### config.mk
export PLATFORM = asap7
export DESIGN_NAME = router_out_arbiter
export DESIGN_NICKNAME = d
export VERILOG_FILES = /design/src/rtl/router_pkg.sv /design/src/rtl/router_out_arbiter_rr_pick.sv /design/src/rtl/router_out_arbiter.sv
export SDC_FILE = /design/constraint.sdc
export NUM_CORES = 1
export LEC_CHECK = 0
export BUFFER_PORTS_ARGS = -buffer_cell BUFx2_ASAP7_75t_R
export CELL_PAD_IN_SITES_DETAIL_PLACEMENT = 1
export CELL_PAD_IN_SITES_GLOBAL_PLACEMENT = 2
export CORE_MARGIN = 1.2
export CORE_UTILIZATION = 35
export CORNER = TC
export DETAILED_ROUTE_END_ITERATION = 8
export PLACE_DENSITY = 0.88
export SYNTH_ARGS = -nofsm -noshare
export SYNTH_HDL_FRONTEND = slang
export SYNTH_SLANG_ARGS = --single-unit
### constraint.sdc
# times in ps, capacitances in fF
create_clock -name clock -period 410 [get_ports clock]
set_clock_uncertainty 5 [all_clocks]
set_input_delay 82 -clock clock [delete_from_list [all_inputs] [get_ports clock]]
set_output_delay 82 -clock clock [all_outputs]
set_load 1 [all_outputs]
### src/rtl/router_pkg.sv
// ---------------------------------------------------------------------------
// router_pkg
// Shared constants and types for the 16-port router matrix arbiters.
//   N_PORTS    : number of input ports (requesters) per output arbiter
//   ID_W       : width of a port index, clog2(N_PORTS)
//   MAX_HOLD   : watchdog limit in cycles (used only with ROUTER_ARB_TIMEOUT_EN)
//   HOLD_CNT_W : width of the watchdog hold counter, wide enough for MAX_HOLD
//   arb_state_t: arbiter FSM states
//   port_vec_t : one bit per input port
// ---------------------------------------------------------------------------
package router_pkg;

  localparam int N_PORTS    = 16;
  localparam int ID_W       = 4;
  localparam int MAX_HOLD   = 1024;
  localparam int HOLD_CNT_W = 11;

  typedef enum logic [1:0] {
    IDLE,
    HOLD,
    RELEASE
  } arb_state_t;

  typedef logic [N_PORTS-1:0] port_vec_t;

endpackage

### src/rtl/router_out_arbiter_rr_pick.sv
// ---------------------------------------------------------------------------
// rr_pick
// Purely combinational round-robin picker, shared by the router arbiters.
// Picks the first set request bit scanning ptr, ptr+1, ... modulo N_PORTS.
// Ports:
//   request : per-port request vector
//   ptr     : index with highest priority this round
//   onehot  : one-hot of the chosen port, zero when nothing requests
//   id      : index of the chosen port, zero when nothing requests
//   any     : at least one request is set
// ---------------------------------------------------------------------------
module rr_pick
  import router_pkg::*;
(
  input  logic [N_PORTS-1:0] request,
  input  logic [ID_W-1:0]    ptr,
  output logic [N_PORTS-1:0] onehot,
  output logic [ID_W-1:0]    id,
  output logic               any
);

  port_vec_t            upper_mask;
  logic [2*N_PORTS-1:0] dbl;
  logic [ID_W-1:0]      first_idx;

  // The low half holds only requests at or above ptr, the high half holds all
  // requests. The lowest set bit of the concatenation is therefore the first
  // requester at or after ptr, wrapping around; its index mod N_PORTS is the id.
  assign upper_mask = ~((port_vec_t'(1) << ptr) - port_vec_t'(1));
  assign dbl        = {request, request & upper_mask};
  assign any        = |request;

  // Priority encode, lowest bit wins (scan downward so the last hit is lowest).
  always_comb begin
    first_idx = '0;
    for (int i = 2*N_PORTS-1; i >= 0; i--) begin
      if (dbl[i]) first_idx = i[ID_W-1:0];
    end
  end

  assign id     = any ? first_idx : '0;
  assign onehot = any ? (port_vec_t'(1) << first_idx) : '0;

endmodule

### src/rtl/router_out_arbiter.sv
// ---------------------------------------------------------------------------
// router_out_arbiter
// Per-output-port arbiter of the router matrix. Grants one input at a time in
// round-robin order and holds the grant until that input's frame ends (or the
// input abandons its request before its frame starts). All outputs registered.
// Optional watchdog: define ROUTER_ARB_TIMEOUT_EN to revoke grants held for
// MAX_HOLD cycles; without it timeout is tied low and grants never expire.
// Ports:
//   clock    : system clock, rising edge
//   reset_n  : asynchronous active-low reset
//   request  : per-input request, level, held until the frame ends
//   frame_n  : per-input active-low frame strobe
//   grant    : one-hot grant, zero when idle
//   grant_id : index of the granted input, zero when idle
//   busy     : a grant is held
//   timeout  : one-cycle pulse when the watchdog revokes a grant
// ---------------------------------------------------------------------------
module router_out_arbiter
  import router_pkg::*;
(
  input  logic               clock,
  input  logic               reset_n,
  input  logic [N_PORTS-1:0] request,
  input  logic [N_PORTS-1:0] frame_n,
  output logic [N_PORTS-1:0] grant,
  output logic [ID_W-1:0]    grant_id,
  output logic               busy,
  output logic               timeout
);

  arb_state_t      state, state_d;
  logic [ID_W-1:0] ptr, ptr_d;
  logic            frame_seen, frame_seen_d;
  port_vec_t       grant_d;
  logic [ID_W-1:0] grant_id_d;
  logic            busy_d;

  port_vec_t       pick_onehot;
  logic [ID_W-1:0] pick_id;
  logic            pick_any;

  logic            frame_end;
  logic            abandon;
  logic            release_now;

  rr_pick u_pick (
    .request (request),
    .ptr     (ptr),
    .onehot  (pick_onehot),
    .id      (pick_id),
    .any     (pick_any)
  );

  // A frame ends on the first high frame_n after a low one was seen; an
  // input that drops its request before its frame ever started gives up.
  assign frame_end = frame_seen & frame_n[grant_id];
  assign abandon   = ~frame_seen & ~request[grant_id];

`ifdef ROUTER_ARB_TIMEOUT_EN
  logic [HOLD_CNT_W-1:0] hold_cnt, hold_cnt_d;
  logic                  timeout_d;
  logic                  expire;

  assign expire      = (hold_cnt == HOLD_CNT_W'(MAX_HOLD - 1));
  assign release_now = frame_end | abandon | expire;
`else
  assign release_now = frame_end | abandon;
  assign timeout     = 1'b0;
`endif

  // State and registered outputs.
  always_ff @(posedge clock or negedge reset_n) begin
    if (!reset_n) begin
      state      <= IDLE;
      ptr        <= '0;
      frame_seen <= 1'b0;
      grant      <= '0;
      grant_id   <= '0;
      busy       <= 1'b0;
`ifdef ROUTER_ARB_TIMEOUT_EN
      hold_cnt   <= '0;
      timeout    <= 1'b0;
`endif
    end else begin
      state      <= state_d;
      ptr        <= ptr_d;
      frame_seen <= frame_seen_d;
      grant      <= grant_d;
      grant_id   <= grant_id_d;
      busy       <= busy_d;
`ifdef ROUTER_ARB_TIMEOUT_EN
      hold_cnt   <= hold_cnt_d;
      timeout    <= timeout_d;
`endif
    end
  end

  // Next-state logic.
  always_comb begin
    state_d = state;
    case (state)
      IDLE:    if (pick_any) state_d = HOLD;
      HOLD:    if (release_now) state_d = RELEASE;
      RELEASE: state_d = IDLE;
      default: state_d = IDLE;
    endcase
  end

  // Next values of the registered outputs and datapath. Grant contents are
  // frozen during HOLD so other requests cannot preempt. ptr moves past the
  // released input so it gets lowest priority next round.
  always_comb begin
    grant_d      = grant;
    grant_id_d   = grant_id;
    busy_d       = busy;
    ptr_d        = ptr;
    frame_seen_d = frame_seen;
`ifdef ROUTER_ARB_TIMEOUT_EN
    hold_cnt_d   = hold_cnt;
    timeout_d    = 1'b0;
`endif
    case (state)
      IDLE: begin
        if (pick_any) begin
          grant_d      = pick_onehot;
          grant_id_d   = pick_id;
          busy_d       = 1'b1;
          frame_seen_d = 1'b0;
`ifdef ROUTER_ARB_TIMEOUT_EN
          hold_cnt_d   = '0;
`endif
        end
      end
      HOLD: begin
        if (release_now) begin
          grant_d    = '0;
          grant_id_d = '0;
          busy_d     = 1'b0;
          ptr_d      = grant_id + ID_W'(1);
`ifdef ROUTER_ARB_TIMEOUT_EN
          // A frame ending on the limit cycle is a normal release.
          timeout_d  = expire & ~frame_end;
`endif
        end else begin
          frame_seen_d = frame_seen | ~frame_n[grant_id];
`ifdef ROUTER_ARB_TIMEOUT_EN
          hold_cnt_d   = hold_cnt + HOLD_CNT_W'(1);
`endif
        end
      end
      RELEASE: begin
        grant_d    = '0;
        grant_id_d = '0;
        busy_d     = 1'b0;
      end
      default: begin
        grant_d    = '0;
        grant_id_d = '0;
        busy_d     = 1'b0;
      end
    endcase
  end

endmodule

==> metrics, run 1 <==
Post-Route WL about 830 um; die area 154 um^2; Max clock buf depth 2; RSZ-0062 raised after global routing false; # Post-CTS Setup Buffers 0; hold-fix buffer count after cts 0; Cell Area, Synth 35.2 um^2; final net count 394; cells along the critical path OR4x1, OA211x2, OA21x2, OR4x1, AO21x1, AOI221x1, OA21x2, AO32x2; # IOs 56; Critical Path Start Type flop; Initial Util 36.4%; Synth Register Bits 27; PortBufs 54; worst endpoint required time 440 ps; Critical Path Slowest Stage Cell DFFASRHQNx1; Root Driver BUFx2; # Max-Cap Violations 0; vias in the first global route 2758; Tcrit/Tclk final 94.2%; Detailed Place HPWL ~690 um; Die Y 12.4 um; Post-DRT Antenna Nets 0; Crit Path Max Fanout 7; Rows 36; M3 wire length 398 um; Placeable Area 96.6 um^2; Initial DRT Pass Iterations 3; global-route usage over all layers 6.58%; Critical Path End Type flop; Pins Over Slew Limit 0; M4 WL 75 um; WHS 34.1 ps; Resize count post-CTS 0; commonest non-fill, non-tap cell in the layout BUFx2; Placer Congestion 0.572; synth unique cells 40; max incr delay on CP around 93 ps; Final Hold Viols 0; ys flop type DFFASRHQNx1; reg-to-reg endpoint grant[9]; Mapped Cells 285; share of cells above drive strength 1 37.9%; clock sinks 27; Syn-to-layout area delta 17.6%; pwr/cell area roughly 14000 nW/um^2; Yosys warning count 1; crit path kind flop to flop; commonest cells after routing, fill and taps aside BUFx2, INVx1, DFFASRHQNx1, TIEHIx1, OA211x2; post-route setup TNS 0 ps; pin count of the biggest net entering global routing 37; CTS Buf Count 3; Static Leak ~28 nW; Vias approximately 2900; Crit path arrival time 416 ps; reg2reg setup slack 24 ps; Worst IR Drop VDD about 3.6 mV; Reg2Reg Depth 8; syn_area_per_cell 0.123 um^2; register area share after synthesis 29.1%; DR vias/cell 6.69; Tightest Pin Transition 119 ps; Antenna Cells 0; first-pass GRT wire length 1330 um; Hold Crit Class input pin to asynchronous set/reset pin; initial drt markers 53; status completed; number of fill cells 672; Die W 12.4 um; CTS clk-pin slew, worst paths roughly 43 ps; normalized max-slew margin 62.8%; Remaining DRCs 0; depth of the CTS H-tree 1; min Tclk post-route 386 ps; final setup violation count 0; RR Startpoint ptr[3]; TritonCTS clock tree built; fmax approximately 2600 MHz; M2 wire length between 300 and 400 um; Async S/R FF share, synth 100%; grt ovf 0; drt wl/cell between 1.5 and 2 um; Clock Latency Late Sink 51 ps
how the worst max path moves through the flow:
stage	slack, ps	depth (start not counted)	end	from
after CTS	24	8	grant[9]	ptr[3]
after global routing	12	8	grant[9]	ptr[3]
final	24	8	grant[9]	ptr[3]
after global placement	31	8	grant[9]	ptr[3]
after floorplan	57	13	ptr[1]	grant_id[0]
after detailed placement	29	8	grant[9]	ptr[3]
cells in the mapped netlist (all sizes together), types with 2 or more instances:
| library cell | n | area [um^2] |
|---|---|---|
| AND3 | 12 | 1.05 |
| OAI21 | 2 | 0.233 |
| OAI22 | 9 | 1.31 |
| DFFASRHQN | 27 | 10.2 |
| AO221 | 2 | 0.292 |
| NOR3 | 3 | 0.481 |
| AO21 | 13 | 1.14 |
| INV | 48 | 2.23 |
| AO32 | 8 | 0.977 |
| AOI21 | 6 | 0.700 |
| NAND2 | 20 | 1.75 |
| OR3 | 19 | 1.66 |
| AND2 | 11 | 1.14 |
| AO22 | 6 | 0.816 |
| AOI221 | 2 | 0.408 |
| OR2 | 10 | 0.875 |
| OA211 | 24 | 2.80 |
| XNOR2 | 2 | 0.321 |
| BUF | 17 | 2.00 |
| OR4 | 7 | 0.714 |
| AND4 | 2 | 0.204 |
| NOR2 | 16 | 1.40 |
| OA31 | 2 | 0.437 |
| OA21 | 10 | 1.02 |
per-stage QoR:
stage	area [um^2]	std cells	worst slack (ps)	util, %	total power, mW
2_1_floorplan	36.3	311	57.0	-	0.522
3_5_place_dp	41.1	427	28.5	42.6	0.569
6_report	41.4	431	23.9	42.9	0.595
3_3_place_gp	41.1	427	31.2	42.6	0.565
4_1_cts	41.4	431	24.1	42.9	0.599
5_1_grt	41.4	431	12.2	42.9	0.625
registers in the layout, summed over array words and instances, names as in the netlist:
register and flops:
grant_id 4, frame_seen 1, ptr 4, state 2
grant 16
worst max-delay path: cells and delay by family (launching register included):
kind | cells | cell delay [ps]
AOI/OAI and AO/OA | 6 | 183
DFF | 1 | 93
and+or+nand+nor | 2 | 87
cell type report:
type	instances	area [um^2]	share of cell area, %
multi-input combinational	191	20.6	49.9
sequential	27	10.2	24.7
timing repair buffer	61	4.67	11.3
inverter	48	2.23	5.39
tap	72	2.10	5.07
tie	28	1.22	2.96
clock buffer	4	0.292	0.704
power by group:
| part | leakage [nW] | internal [mW] | switching (mW) |
|---|---|---|---|
| registers | 4.16 | 0.104 | 0.0232 |
| logic | 24.1 | 0.197 | 0.240 |
| clock network | 0.273 | 0.0100 | 0.0222 |
per-layer routing:
metal  GRT usage, %  part of all wire (%)  vias to the layer above
M5             1.78                   3.3                        0
M4             1.57                   9.1                       29
M7                0                     0                        -
M3             13.2                    48                      159
M6                0                     0                        0
M1                -                     -                     1117
M2             15.5                    39                     1577
kinds of logic after synthesis:
kind of cell / Yosys count / share of synthesized area (%)
AND/OR/NAND/NOR: 100 / 26.3
AO/OA/AOI/OAI: 88 / 31.0
buffers and inverters: 65 / 12.0
other: 2 / 0.249
adder cells (fa/ha/maj): 1 / 0.373
XOR/XNOR: 2 / 0.911
flip-flops: 27 / 29.1
Note: power is estimated with default switching activity, not from simulation.
==> inputs of run 2 (changes only) <==
--- a/config.mk
+++ b/config.mk
@@ -9,10 +9,11 @@
 export CELL_PAD_IN_SITES_DETAIL_PLACEMENT = 1
 export CELL_PAD_IN_SITES_GLOBAL_PLACEMENT = 2
 export CORE_MARGIN = 1.2
-export CORE_UTILIZATION = 35
+export CORE_UTILIZATION = 36
 export CORNER = TC
+export CTS_BUF_LIST = BUFx4_ASAP7_75t_R
 export DETAILED_ROUTE_END_ITERATION = 8
-export PLACE_DENSITY = 0.88
+export PLACE_DENSITY = 0.83
 export SYNTH_ARGS = -nofsm -noshare
 export SYNTH_HDL_FRONTEND = slang
 export SYNTH_SLANG_ARGS = --single-unit
==> run 2 against run 1 <==
Clock power is 16% higher. Maximum frequency is 1.9% higher. Hold slack better by 2.5 ps. Sequential cell count stayed put. Critical path depth is 1 higher. Sequential power hardly changed.
==> metrics, run 2 (synthesis results as in run 1) <==
status completed; share of cells above drive strength 1 38.1%; Internal 0.316 mW; # IOs 56; die area 151 um^2; Critical Path Slowest Stage Cell DFFASRHQNx1; Max clock buf depth 2; RSZ-0062 raised after global routing false; Static Leak 28.6 nW; Vias 2850; pin count of the biggest net entering global routing 37; worst endpoint required time 444 ps; initial drt markers 38; Root Driver BUFx4; max incr delay on CP 85 ps; Largest regs grant: 16 flops, grant_id: 4 flops, ptr: 4 flops; largest register by flop count grant; clock sinks 27; Worst IR Drop VDD 3.25 mV; clock power share 6.2%; TritonCTS clock tree built; depth of the CTS H-tree 1; normalized max-slew margin 62.3%; number of fill cells 685; Most common cell on crit path OA21x2; Critical Path Start Type flop; max FFs per register 16; commonest non-fill, non-tap cell in the layout BUFx2; Placer Congestion 0.571; Rows 36; cells along the critical path BUFx3, AND2x2, OA21x2, OA21x2, OR4x1, AO21x1, AOI221x1, OA21x2, AO32x2; vias in the first global route roughly 2900; Crit Path Max Fanout 9; final net count just under 400; Post-Route WL 835 um; # Max-Cap Violations 0; Net Sw Frac around 48%; Critical Path End Type flop; Remaining DRCs 0; Antenna Cells 0; CTS clk-pin slew, worst paths 29 ps; Syn-to-layout area delta 17.9%; Initial Util between 30% and 40%; reg2reg setup slack 31 ps; Hold Crit Class input pin to asynchronous set/reset pin; Post-DRT Antenna Nets 0; global-route usage over all layers 6.83%; # Post-CTS Setup Buffers 0; Setup crit start ptr[1]; hold-fix buffer count after cts 0; Die Y 12.3 um; drt wl/cell 1.93 um; fmax 2640 MHz; Reg2Reg Depth 9; Initial DRT Pass Iterations 2; crit path kind flop to flop; RR Startpoint ptr[1]; grt ovf 0; Resize count post-CTS 0; first-pass GRT wire length 1390 um; Detailed Place HPWL slightly below 700 um; post-route setup TNS 0 ps; pwr/cell area 14500 nW/um^2; PortBufs between 50 and 60; commonest cells after routing, fill and taps aside BUFx2, INVx1, DFFASRHQNx1, TIEHIx1, OA211x2; min Tclk post-route ~380 ps; Crit path arrival time 412 ps; reg-to-reg endpoint grant[9]; P_sw 0.288 mW; Post-Place Cells 428; part of the power in combinational logic 72.7%; Clock Latency Late Sink 55 ps; Tcrit/Tclk final roughly 90%; Flop pwr share 21.1%; Pins Over Slew Limit 0; Tightest Pin Transition 121 ps; final setup violation count 0; DR vias/cell about 6.6; non-filler cells, final 432; Die W around 12 um; Final Hold Viols 0; CTS Buf Count 3; Placeable Area 95.5 um^2
-- run 2: cell count changes in the layout (fill, tap and decap cells not counted), sizes merged --
cell,delta
INV,+1
-- run 2: area by class of cell --
class	count	area (um^2)	share of cell area (%)
tie cells	28	1.22	2.95
clock buffers	3	0.306	0.738
inverters	48	2.23	5.38
well taps	72	2.10	5.06
flip-flops and latches	27	10.2	24.7
multi-input cells	191	20.6	49.8
clock inverters	1	0.0583	0.141
repair buffers	62	4.69	11.3
-- run 2: worst max-delay path by stage --
stage	end	slack, ps
2_1_floorplan	ptr[1]	57
3_3_place_gp	grant[13]	39
6_report	grant[9]	31
3_5_place_dp	grant[9]	33
4_1_cts	grant[9]	31
5_1_grt	grant[9]	17
-- run 2: metal layers --
metal  share of wire (%)  routed length [um]  global-route usage, %  vias to the layer above
M1                     -                   -                      -                     1119
M2                    39                 324                   15.5                     1577
M3                    51                 422                   14.4                      125
M4                   6.9                  58                   1.77                       29
M5                   3.5                  29                   1.34                        0
M6                     0                   0                      0                        0
M7                     0                   0                      0                        -
-- run 2: critical path, delay by kind of cell (launching register included) --
family	cells	cell delay, ps
AND/OR/NAND/NOR	2	63
AO/OA/AOI/OAI	6	168
flip-flops	1	85
buffers and inverters	1	40
-- run 2: power groups by stage --
stage	registers [mW]	clock network (mW)	logic, mW
floorplan	0.126	0	0.396
global placement	0.129	0	0.437
detailed placement	0.130	0	0.440
CTS	0.127	0.0384	0.441
global route	0.129	0.0402	0.464
finish	0.127	0.0375	0.439
-- run 2: through the flow --
| step | setup slack (ps) | area, um^2 | total power [mW] | util, % | hold WS [ps] |
|---|---|---|---|---|---|
| 2_1_floorplan | 57.0 | 36.3 | 0.522 | - | 50.1 |
| 3_3_place_gp | 38.6 | 41.1 | 0.566 | 43.1 | 52.5 |
| 3_5_place_dp | 32.5 | 41.1 | 0.570 | 43.1 | 52.7 |
| 4_1_cts | 30.8 | 41.5 | 0.607 | 43.4 | 38.4 |
| 5_1_grt | 17.4 | 41.5 | 0.633 | 43.4 | 37.8 |
| 6_report | 31.2 | 41.5 | 0.604 | 43.4 | 36.6 |
